[config.mk]
export PLATFORM = asap7
export DESIGN_NAME = vga_sync_decoder
export DESIGN_NICKNAME = d
export VERILOG_FILES = /design/src/rtl/vga_sync_decoder.sv
export SDC_FILE = /design/constraint.sdc
export NUM_CORES = 1
export LEC_CHECK = 0
export ABC_AREA = 1
export CAP_MARGIN = 20
export CORE_MARGIN = 3
export CORE_UTILIZATION = 59
export CORNER = TC
export DETAILED_ROUTE_END_ITERATION = 8
export DONT_BUFFER_PORTS = 1
export PLACE_DENSITY = 0.77
export SYNTH_ARGS = -nofsm -noshare
export SYNTH_HDL_FRONTEND = slang
export SYNTH_SLANG_ARGS = --single-unit
[constraint.sdc]
# times in ps, capacitances in fF
create_clock -name clk_25MHz -period 430 [get_ports clk_25MHz]
set_input_delay 43 -clock clk_25MHz [delete_from_list [all_inputs] [get_ports clk_25MHz]]
set_output_delay 43 -clock clk_25MHz [all_outputs]
set_load 10 [all_outputs]
[src/rtl/vga_sync_decoder.sv]
`default_nettype none
// ==========================================================================
// vga_sync_decoder - recovers pixel coordinates and lock status from VGA syncs
// Revision 1.0
// ==========================================================================
module vga_sync_decoder #(
  parameter int H_TOTAL     = 800,
  parameter int H_SYNC      = 96,
  parameter int H_BP        = 48,
  parameter int H_ACTIVE    = 640,
  parameter int V_TOTAL     = 525,
  parameter int V_SYNC      = 2,
  parameter int V_BP        = 33,
  parameter int V_ACTIVE    = 480,
  parameter int LOCK_FRAMES = 2
) (
  input  logic        clk_25MHz,
  input  logic        rst,
  input  logic        hsync_in,
  input  logic        vsync_in,
  input  logic [11:0] rgb_in,
  output logic        pixel_valid,
  output logic [9:0]  pixel_x,
  output logic [9:0]  pixel_y,
  output logic [11:0] pixel_rgb,
  output logic        frame_start,
  output logic        locked,
  output logic        lock_err,
  output logic [10:0] line_len
);

  localparam int          GW      = (LOCK_FRAMES < 1) ? 1 : $clog2(LOCK_FRAMES + 1);
  localparam logic [GW-1:0] GOAL  = GW'(LOCK_FRAMES);
  localparam logic [10:0] H_MAX   = 11'd2047;
  localparam logic [9:0]  V_MAX   = 10'd1023;
  localparam logic [10:0] H_LAST  = 11'(H_TOTAL - 1);
  localparam logic [9:0]  V_LAST  = 10'(V_TOTAL - 1);
  localparam logic [10:0] H_START = 11'(H_SYNC + H_BP);
  localparam logic [10:0] H_END   = 11'(H_SYNC + H_BP + H_ACTIVE);
  localparam logic [9:0]  V_START = 10'(V_SYNC + V_BP);
  localparam logic [9:0]  V_END   = 10'(V_SYNC + V_BP + V_ACTIVE);

  typedef enum logic [1:0] {
    SEARCH = 2'd0,
    VERIFY = 2'd1,
    LOCKED = 2'd2
  } state_t;

  logic          hs1_q, hs2_q, vs1_q, vs2_q;
  logic [11:0]   rgb1_q, rgb2_q;
  logic [10:0]   h_cnt_q, h_cnt_d, len_q, len_d;
  logic [9:0]    v_cnt_q, v_cnt_d;
  logic          h_seen_q, v_seen_q, bad_q, bad_d;
  logic          h_fall, v_fall, h_bad, v_sat, frame_good;
  state_t        state_q, state_d;
  logic [GW-1:0] good_q, good_d, good_inc;
  logic          lost_q, lost_d;

  logic          act_d, fs_d;
  logic [9:0]    x_d, y_d;
  logic [11:0]   rgb_d;
  logic          valid_q, fs_q, locked_q, err_q;
  logic [9:0]    x_q, y_q;
  logic [11:0]   rgb_q;
  logic [10:0]   line_len_q;

  assign h_fall = hs2_q & ~hs1_q;
  assign v_fall = vs2_q & ~vs1_q;

  always_comb begin
    h_cnt_d = h_fall ? 11'd0 : ((h_cnt_q == H_MAX) ? H_MAX : h_cnt_q + 11'd1);
    len_d   = len_q;
    // The first edge after reset has no preceding line to measure.
    if (h_fall && h_seen_q) begin
      len_d = (h_cnt_q == H_MAX) ? H_MAX : h_cnt_q + 11'd1;
    end
    h_bad = (h_fall && h_seen_q && (h_cnt_q != H_LAST)) || (!h_fall && (h_cnt_d == H_MAX));
    if (v_fall) begin
      v_cnt_d = 10'd0;
    end else if (h_fall && (v_cnt_q != V_MAX)) begin
      v_cnt_d = v_cnt_q + 10'd1;
    end else begin
      v_cnt_d = v_cnt_q;
    end
    v_sat      = (v_cnt_d == V_MAX);
    frame_good = v_seen_q && (v_cnt_q == V_LAST) && !bad_q && !h_bad;
    bad_d      = v_fall ? 1'b0 : (bad_q | h_bad);
  end

  always_comb begin
    state_d  = state_q;
    good_d   = good_q;
    lost_d   = 1'b0;
    good_inc = good_q + GW'(1);
    case (state_q)
      SEARCH: begin
        if (v_fall) begin
          state_d = VERIFY;
          good_d  = '0;
        end
      end
      VERIFY: begin
        if (v_fall) begin
          if (frame_good) begin
            good_d = good_inc;
            if (good_inc == GOAL) state_d = LOCKED;
          end else begin
            good_d = '0;
          end
        end else if (h_bad) begin
          good_d = '0;
        end
      end
      LOCKED: begin
        if (h_bad || v_sat || (v_fall && !frame_good)) begin
          state_d = SEARCH;
          lost_d  = 1'b1;
        end
      end
      default: state_d = SEARCH;
    endcase
  end

  always_ff @(posedge clk_25MHz) begin
    if (rst) begin
      state_q <= SEARCH;
      good_q  <= '0;
      lost_q  <= 1'b0;
    end else begin
      state_q <= state_d;
      good_q  <= good_d;
      lost_q  <= lost_d;
    end
  end

  // Output stage reads the counters, which already reflect the S2 sample.
  always_comb begin
    act_d = (state_q == LOCKED) &&
            (h_cnt_q >= H_START) && (h_cnt_q < H_END) &&
            (v_cnt_q >= V_START) && (v_cnt_q < V_END);
    x_d   = act_d ? 10'(h_cnt_q - H_START) : 10'd0;
    y_d   = act_d ? (v_cnt_q - V_START) : 10'd0;
    rgb_d = act_d ? rgb2_q : 12'd0;
    fs_d  = act_d && (x_d == 10'd0) && (y_d == 10'd0);
  end

  always_ff @(posedge clk_25MHz) begin
    if (rst) begin
      hs1_q      <= 1'b1;
      hs2_q      <= 1'b1;
      vs1_q      <= 1'b1;
      vs2_q      <= 1'b1;
      rgb1_q     <= '0;
      rgb2_q     <= '0;
      h_cnt_q    <= '0;
      v_cnt_q    <= '0;
      len_q      <= '0;
      h_seen_q   <= 1'b0;
      v_seen_q   <= 1'b0;
      bad_q      <= 1'b0;
      valid_q    <= 1'b0;
      x_q        <= '0;
      y_q        <= '0;
      rgb_q      <= '0;
      fs_q       <= 1'b0;
      locked_q   <= 1'b0;
      err_q      <= 1'b0;
      line_len_q <= '0;
    end else begin
      hs1_q      <= hsync_in;
      hs2_q      <= hs1_q;
      vs1_q      <= vsync_in;
      vs2_q      <= vs1_q;
      rgb1_q     <= rgb_in;
      rgb2_q     <= rgb1_q;
      h_cnt_q    <= h_cnt_d;
      v_cnt_q    <= v_cnt_d;
      len_q      <= len_d;
      h_seen_q   <= h_seen_q | h_fall;
      v_seen_q   <= v_seen_q | v_fall;
      bad_q      <= bad_d;
      valid_q    <= act_d;
      x_q        <= x_d;
      y_q        <= y_d;
      rgb_q      <= rgb_d;
      fs_q       <= fs_d;
      locked_q   <= (state_q == LOCKED);
      err_q      <= lost_q;
      line_len_q <= len_q;
    end
  end

  assign pixel_valid = valid_q;
  assign pixel_x     = x_q;
  assign pixel_y     = y_q;
  assign pixel_rgb   = rgb_q;
  assign frame_start = fs_q;
  assign locked      = locked_q;
  assign lock_err    = err_q;
  assign line_len    = line_len_q;

endmodule
`default_nettype wire

==> results of run 1 <==
placed cells by master, fill, tap and decap left out, types with 10 or more instances in the layout:
master / Yosys / final
AO21x1: 19 / 19
XOR2x2: 10 / 10
OAI21x1: 15 / 15
NAND2x1: 46 / 46
AOI21x1: 28 / 28
INVx1: 98 / 98
DFFHQNx1: 114 / 114
BUFx2: 14 / 45
NOR2x1: 89 / 89
NAND3x1: 12 / 12
AND2x2: 30 / 30
AND3x1: 24 / 24
BUFx10: 0 / 22
per-stage QoR:
step | instance area [sq um] | setup slack, ps | hold WS, ps
finish | 81.65 | 50.06 | 8.125
global route | 81.65 | 33.03 | 6.269
CTS | 81.65 | 51.23 | 6.846
detailed placement | 72.54 | 58.29 | 45.76
global placement | 72.54 | 65.91 | 45.08
floorplan | 71.60 | 79.65 | 48.07
flip-flops by register name, summed over array words and instances (netlist names), 2 cells and up:
name / cells
pixel_x: 10
rgb1_q: 12
line_len: 11
state_q: 2
pixel_rgb: 12
len_q: 11
h_cnt_q: 11
pixel_y: 9
good_q: 2
v_cnt_q: 10
rgb2_q: 12
area by class of cell:
type                       instances  area [sq um]  share of cell area [%]
sequential                       114         33.24                   40.71
multi-input combinational        318         32.29                   39.55
clock buffer                      28         5.730                   7.018
inverter                         101         4.505                   5.518
timing repair buffer              45         3.310                   4.054
tap                               78         2.274                   2.786
clock inverter                     3        0.2479                  0.3036
tie                                1       0.04374                 0.05357
path summary, 6_finish.rpt:
check | from | to
max | h_cnt_q[5] | good_q[1]
max reg2reg | h_cnt_q[5] | good_q[1]
min | rst | vs2_q
min reg2reg | lost_q | lock_err
cell families after synthesis:
| group | Yosys count | share of synthesized area, % |
|---|---|---|
| compound gates | 73 | 11.16 |
| xor+xnor | 11 | 2.464 |
| buf+inv | 119 | 8.410 |
| flops | 114 | 46.43 |
| other cells | 1 | 0.06109 |
| simple gates | 234 | 31.48 |
metal layers:
metal / global-route usage (%) / up-vias / part of all wire [%]
M1: - / 1782 / -
M2: 12.84 / 2242 / 42
M3: 9.915 / 192 / 45
M4: 2.718 / 43 / 10
M5: 1.697 / 2 / 2.9
M6: 0 / 0 / 0
M7: 0 / - / 0
where the power goes:
| part | leakage, nW | internal [mW] | switching (mW) |
|---|---|---|---|
| logic | 38.1 | 0.0146 | 0.0229 |
| clock network | 8.86 | 0.278 | 0.129 |
| registers | 25.2 | 0.323 | 0.00422 |
| total | 72.2 | 0.616 | 0.156 |
repair_timing:
item | in CTS | in global routing
endpoints found under the hold margin | 59 | 0
hold buffers | 43 | 0
setup buffers | 0 | 0
worst max-delay path: stages (launching register included):
cell,delay [ps]
DFFHQNx1,71
NOR2x1,37
NAND2x2,30
NOR2x2,27
NAND2x2,39
NAND2x1,25
NAND3x1,26
NOR2x1,15
AOI21x1,19
NAND2x1,16
OR4x1,37
AOI21x1,13
==> out/metrics.cfg, run 1 <==
[outcome]
status = complete, no violations

[route]
drt_iter0_markers = 132
drcViolationCount = 0
routed_via_density = 6.193
detail_route.wl_per_cell_um = 1.887
vias = 4261
wl_m3_um = 578
dr_wl_m4_um = 133
dr.pass1.iters = 3
drtAntennaViolNets = 0
m2_length_um = 547
routed_wl_mm = 1.298

[place]
dp_hpwl_um = 963.6
io_buffers = 0
gp_congestion = 0.5695
place_inst = 614

[synth]
synth_area_sq_um = 71.60
synth_top_area_share_pct = 46.43
synth_cells = 552
ys.flop_type = DFFHQNx1
syn-num-nets = 568
yosysWarnings = 1
ys_types = 33
ys_seq_area_share_pct = 46.43
syn_area_per_cell_sq_um = 0.1297
netlist.top_cell.by_area = DFFHQNx1
yosysMostFrequentCell = DFFHQNx1
synth_seq_cells = 114
synth_common_cells = 114 x DFFHQNx1, 98 x INVx1, 89 x NOR2x1
async_reset_ff_share_pct = 0
synth.area.top_cells = DFFHQNx1 46%, NOR2x1 11%, INVx1 6.0%

[clock_tree]
tritoncts = built
cts_max_level = 4
numCtsBuffers = 17
root_buffer = BUFx4
clock_path_buffers = 2
insertion_delay_ps = 83
path_clk_slew_ps = 14
clkSinkCount = 114
post_cts_resized = 0

[global_routing]
grt_pass1_wl_mm = 2.044
grt_max_degree = 48
grt_pass1_vias = 4039
grt_overflow = 0
track_usage_pct = 5.545

[hold_path]
min_path_cells = 2
hp-class = in2reg

[power]
power_density_nw_per_um2 = 9459
p_leak_nw = 72.17
peakVddDrop_v = 0.006113
power_mw = 0.7723

[floorplanning]
dieArea_sq_um = 289.5
placementRows = 39
io_pins = 63
die_y_um = 17.02
start_util_pct = 62.03
core-area_sq_um = 115.4
dieWidth_um = 17.02

[sta]
rsz0062_at_grt = false
fin_crit_sh_pct = 88.36
setup_violations = 0
fmaxAchievable_ghz = 2.632
hold_viol_final = 0
report.final.slew_viol_count = 0
fin_tns_setup_ps = 0
min_period_ps = 379.9
tightest_slew_ps = 261.1
clock_skew_ps = 5.524
relSlewSlack_pct = 18.39

[final_layout]
num_antenna_cells = 0
fill_cells = 564
fin_nets = 614
instances_no_fill = 688
drive_above_1_share_pct = 23.44
final_util_pct = 70.73
area_growth_syn_to_layout_pct = 14.03

[worst_setup_path]
end_kind = register
worstSetupStartpointType = register
criticalPathCategory = reg2reg
worstPathMaxFanout = 9
cp.arrival_ps = 440
r2r_cells = 11
cp.required_ps = 490
regToRegSetupSlack_ps = 50

[run]
maxCapViolations = 0

Note: power is estimated with default switching activity, not from simulation.
==> run 2: changes to the inputs <==
--- a/config.mk
+++ b/config.mk
@@ -6,13 +6,13 @@
 export NUM_CORES = 1
 export LEC_CHECK = 0
 export ABC_AREA = 1
+export BUFFER_PORTS_ARGS = -buffer_cell BUFx2_ASAP7_75t_R
 export CAP_MARGIN = 20
 export CORE_MARGIN = 3
 export CORE_UTILIZATION = 59
 export CORNER = TC
 export DETAILED_ROUTE_END_ITERATION = 8
-export DONT_BUFFER_PORTS = 1
-export PLACE_DENSITY = 0.77
+export PLACE_DENSITY = 0.82
 export SYNTH_ARGS = -nofsm -noshare
 export SYNTH_HDL_FRONTEND = slang
 export SYNTH_SLANG_ARGS = --single-unit
==> out/metrics.cfg, run 2 (same netlist as run 1, synthesis figures left out) <==
[power]
power_density_nw_per_um2 = 9201  ; -2.7%
p_leak_nw = 78.60  ; +8.9%
peakVddDrop_v = 0.007287  ; +19%

[sta]
fin_tns_setup_ps = 0  ; unchanged
rsz0062_at_grt = false
relSlewSlack_pct = 48.26  ; +30 points
setup_violations = 0  ; unchanged
min_period_ps = 375.7  ; -4.256 ps
clock_skew_ps = 5.570  ; +0.04661 ps
tightest_slew_ps = 165.6  ; -95.57 ps
hold_viol_final = 0  ; unchanged
fin_crit_sh_pct = 87.37  ; -0.99 points
report.final.slew_viol_count = 0  ; unchanged
fmaxAchievable_ghz = 2.662  ; +1.1%

[run]
maxCapViolations = 0  ; unchanged

[outcome]
status = complete, no violations

[final_layout]
num_antenna_cells = 0  ; unchanged
final_util_pct = 73.99  ; +3.3 points
mostFrequentLayoutCell = DFFHQNx1
area_growth_syn_to_layout_pct = 19.28
instances_no_fill = 737  ; +7.1%
drive_above_1_share_pct = 29.14  ; +5.7 points
fin_nets = 662  ; +7.8%
final_cell_mix = 114 x DFFHQNx1, 98 x INVx1, 93 x BUFx2, 89 x NOR2x1, 46 x NAND2x1

[clock_tree]
clkSinkCount = 114  ; unchanged
root_buffer = BUFx4
tritoncts = built
insertion_delay_ps = 83  ; about the same
cts_max_level = 4  ; unchanged
numCtsBuffers = 17  ; unchanged
cts_setup_buffers = 0  ; unchanged
clock_path_buffers = 2  ; unchanged
path_clk_slew_ps = 14  ; about the same

[worst_setup_path]
criticalPathCategory = reg2reg
cp.arrival_ps = 438  ; -2 ps
cpMaxStageDelayCell = DFFHQNx1
worstSetupStartpointType = register
worstPathMaxFanout = 9  ; unchanged
worst_path_largest_cell_delay_ps = 69  ; -2 ps
end_kind = register
cp.required_ps = 493  ; +2 ps
path_cells = NOR2x1 -> NAND2x2 -> NOR2x2 -> NAND2x2 -> NAND2x1 -> NAND3x1 -> NOR2x1 -> AOI21x1 -> NAND2x1 -> OR4x1 -> AOI21x1
r2r_cells = 11  ; unchanged

[floorplanning]
io_pins = 63  ; unchanged
start_util_pct = 62.03  ; unchanged
placementRows = 39  ; unchanged
dieArea_sq_um = 289.5  ; unchanged
dieWidth_um = 17.02  ; unchanged
core-area_sq_um = 115.4  ; unchanged
die_y_um = 17.02  ; unchanged

[route]
drt_iter0_markers = 44  ; -67%
vias = 4449  ; +4.4%
drcViolationCount = 0  ; unchanged
drtAntennaViolNets = 0  ; unchanged
routed_wl_mm = 1.312  ; +1.1%
dr.pass1.iters = 2  ; -1
detail_route.wl_per_cell_um = 1.780  ; -5.6%
routed_via_density = 6.037  ; -2.5%

[place]
io_buffers = 61  ; +61
place_inst = 677  ; +10%
dp_hpwl_um = 999.7  ; +3.7%
gp_congestion = 0.5737  ; +0.74%

[global_routing]
grt_max_degree = 48  ; unchanged
grt_overflow = 0  ; unchanged
grt_pass1_vias = 4293  ; +6.3%
track_usage_pct = 5.596  ; +0.051 points
grt_pass1_wl_mm = 2.080  ; +1.8%

[hold_path]
hp-class = in2reg
min_path_cells = 4  ; +2

run 2: worst paths after layout:
| check | start | end | slack [ps] |
|---|---|---|---|
| hold reg to reg | rgb1_q[9] | rgb2_q[9] | 45 |
| setup / recovery | h_cnt_q[4] | good_q[0] | 54 |
| setup reg to reg | h_cnt_q[4] | good_q[0] | 54 |
| hold / removal | rgb_in[11] | rgb1_q[11] | 15 |
run 2: area by class of cell:
cell class                 count  area, sq um
clock buffer                  29        5.992
clock inverter                 3       0.2187
fill                         533        30.02
inverter                     101        4.505
multi-input combinational    318        32.29
sequential                   114        33.24
tap                           78        2.274
tie                            1      0.04374
timing repair buffer          93        6.838
run 2: what timing repair did:
item	in CTS	in global routing
endpoints found under the hold margin	14	0
setup endpoints to repair	0	0
hold buffers	28	0
gates resized for setup	0	0
run 2: per-stage QoR:
step / cell area, sq um / total power [mW] / hold slack (ps) / setup slack [ps]
floorplan: 71.60 / 0.3651 / 48.07 / 79.65
global placement: 77.16 / 0.3699 / 49.07 / 66.30
detailed placement: 77.16 / 0.3703 / 49.16 / 58.73
CTS: 85.41 / 0.7892 / 12.44 / 57.60
global route: 85.41 / 0.8020 / 11.08 / 37.01
finish: 85.41 / 0.7858 / 15.13 / 54.31
run 2: where the power goes:
group / switching (mW) / internal (mW)
clock: 0.128 / 0.291
sequential: 0.00418 / 0.323
combinational: 0.0234 / 0.0153
total: 0.156 / 0.630
run 2: critical path, delay by kind of cell, from the launching register on:
kind               cells  cell delay [ps]
AOI/OAI and AO/OA      2               33
DFF                    1               69
and+or+nand+nor        9              252
run 2: layer usage:
metal,GRT usage [%],vias to the layer above,wire (um)
M1,-,1879,-
M2,12.26,2334,534
M3,10.61,187,610
M4,2.378,49,121
M5,2.084,0,46
M6,0,0,0
M7,0,-,0
==> run 3: changes to the inputs <==
--- a/config.mk
+++ b/config.mk
@@ -8,7 +8,7 @@
 export ABC_AREA = 1
 export BUFFER_PORTS_ARGS = -buffer_cell BUFx2_ASAP7_75t_R
 export CAP_MARGIN = 20
-export CORE_MARGIN = 3
+export CORE_MARGIN = 1
 export CORE_UTILIZATION = 59
 export CORNER = TC
 export DETAILED_ROUTE_END_ITERATION = 8
==> out/metrics.cfg, run 3 (same netlist as run 1, synthesis figures left out) <==
[worst_setup_path]
cp.arrival_ps = 450  ; +12 ps
cp.required_ps = 503  ; +10 ps
worstPathMaxFanout = 9  ; unchanged
worstSetupStartpointType = register
criticalPathCategory = reg2reg
r2r_cells = 12  ; +1
end_kind = register

[floorplanning]
core-area_sq_um = 118.4  ; +2.6%
dieWidth_um = 13.02  ; -24%
dieArea_sq_um = 169.4  ; -41%
io_pins = 63  ; unchanged
placementRows = 40  ; +2.6%
die_y_um = 13.02  ; -24%
start_util_pct = 60.48  ; -1.6 points

[route]
drtAntennaViolNets = 0  ; unchanged
wl_m3_um = 580  ; -4.9%
routed_wl_mm = 1.193  ; -9.1%
m2_length_um = 465  ; -13%
dr_wl_m4_um = 111  ; -8.3%
vias = 4579  ; +2.9%
drcViolationCount = 0  ; unchanged
dr.pass1.iters = 3  ; +1
drt_iter0_markers = 47  ; +6.8%
routed_via_density = 6.205  ; +2.8%
detail_route.wl_per_cell_um = 1.617  ; -9.2%

[clock_tree]
insertion_delay_ps = 83  ; about the same
clkSinkCount = 114  ; unchanged
cts_max_level = 4  ; unchanged
tritoncts = built
clock_path_buffers = 2  ; unchanged
cts_setup_buffers = 0  ; unchanged
root_buffer = BUFx4
path_clk_slew_ps = 14  ; about the same
numCtsBuffers = 17  ; unchanged

[place]
dp_slack_ps = 52.40  ; -6.326 ps
io_buffers = 61  ; unchanged
gp_congestion = 0.5654  ; -1.4%
dp_hpwl_um = 868  ; -13%

[sta]
fin_crit_sh_pct = 87.78  ; +0.42 points
fmaxAchievable_ghz = 2.649  ; -0.47%
min_period_ps = 377.5  ; +1.786 ps
rsz0062_at_grt = false
fin_tns_setup_ps = 0  ; unchanged
hold_viol_final = 0  ; unchanged
setup_violations = 0  ; unchanged
clock_skew_ps = 5.233  ; -0.3378 ps
report.final.slew_viol_count = 0  ; unchanged
relSlewSlack_pct = 42.25  ; -6.0 points
tightest_slew_ps = 184.8  ; +19.24 ps
fin_ws_ps = 52.53  ; -1.786 ps
hold_ws_ps = 14.65  ; -0.4780 ps

[final_layout]
area_growth_syn_to_layout_pct = 19.08
num_antenna_cells = 0  ; unchanged
final_util_pct = 72.02  ; -2.0 points
final_cell_mix = 114 x DFFHQNx1, 98 x INVx1, 90 x BUFx2, 89 x NOR2x1, 46 x NAND2x1
fin_nets = 661  ; -0.15%
drive_above_1_share_pct = 29.03  ; -0.11 points
mostFrequentLayoutCell = DFFHQNx1

[global_routing]
track_usage_pct = 9.225  ; +3.6 points
grt_pass1_vias = 4459  ; +3.9%
grt_max_degree = 48  ; unchanged
grt_pass1_wl_mm = 1.996  ; -4.0%
grt_overflow = 0  ; unchanged

[power]
p_leak_nw = 78.27  ; -0.42%
power_mw = 0.7776  ; -1.0%
peakVddDrop_v = 0.007246  ; -0.56%
power_density_nw_per_um2 = 9120  ; -0.88%

[outcome]
status = complete, no violations

[hold_path]
min_path_cells = 4  ; unchanged
hp-class = in2reg

[run]
maxCapViolations = 0  ; unchanged

==> run 3: changes by cell type in the layout (fill, tap and decap cells not counted) <==
cell	before	now
BUFx10	21	18
BUFx2	93	90
BUFx4f	0	3
INVx5	1	3
INVx6	0	2
BUFx3	4	3
INVx3	3	2
==> run 3: what timing repair did <==
item,in CTS,in global routing
endpoints found under the hold margin,14,0
resized for setup,0,0
hold buffers,28,0
==> run 3: final cells by class <==
type	count	area, sq um
clock buffers	26	5.511
inverters	101	4.505
repair buffers	92	6.751
multi-input cells	318	32.29
tie cells	1	0.04374
fillers	563	33.13
clock inverters	6	0.5832
flip-flops and latches	114	33.24
well taps	80	2.333
==> run 3: path summary, 6_finish.rpt <==
path,slack [ps],to,startpoint
setup / recovery,53,state_q[1],h_cnt_q[5]
hold reg to reg,46,pixel_rgb[7],rgb2_q[7]
setup reg to reg,53,state_q[1],h_cnt_q[5]
hold / removal,15,rgb1_q[8],rgb_in[8]
==> run 3: metrics by stage <==
step	cells	cell area [sq um]
6_report	738	85.26
5_1_grt	738	85.26
4_1_cts	738	85.26
3_5_place_dp	678	77.13
3_3_place_gp	678	77.13
2_1_floorplan	552	71.60
==> run 3: where the power goes <==
group          internal, mW  switching (mW)  leakage (nW)  total, mW
Clock                 0.274           0.138          8.99      0.412
Combinational        0.0152          0.0233          44.1     0.0385
Sequential            0.323         0.00418          25.2      0.327
==> run 3: layer usage <==
| metal | vias up | part of all wire [%] | global-route usage (%) |
|---|---|---|---|
| M4 | 45 | 9.3 | 3.159 |
| M1 | 1877 | - | - |
| M2 | 2440 | 39 | 20.26 |
| M6 | 0 | 0 | 0 |
| M7 | - | 0 | 0 |
| M5 | 0 | 3.0 | 3.139 |
| M3 | 217 | 49 | 18.60 |
==> run 3: worst max-delay path, cell delays in order, from the launching register on <==
cell	delay, ps
DFFHQNx1	71
NOR2x1	37
NAND2x2	31
NOR2x2	27
NAND2x2	39
NAND2x1	24
INVx2	18
NOR2x1	16
NAND3x1	17
OAI21x1	20
NOR2x1	15
AND3x1	25
OA21x2	22
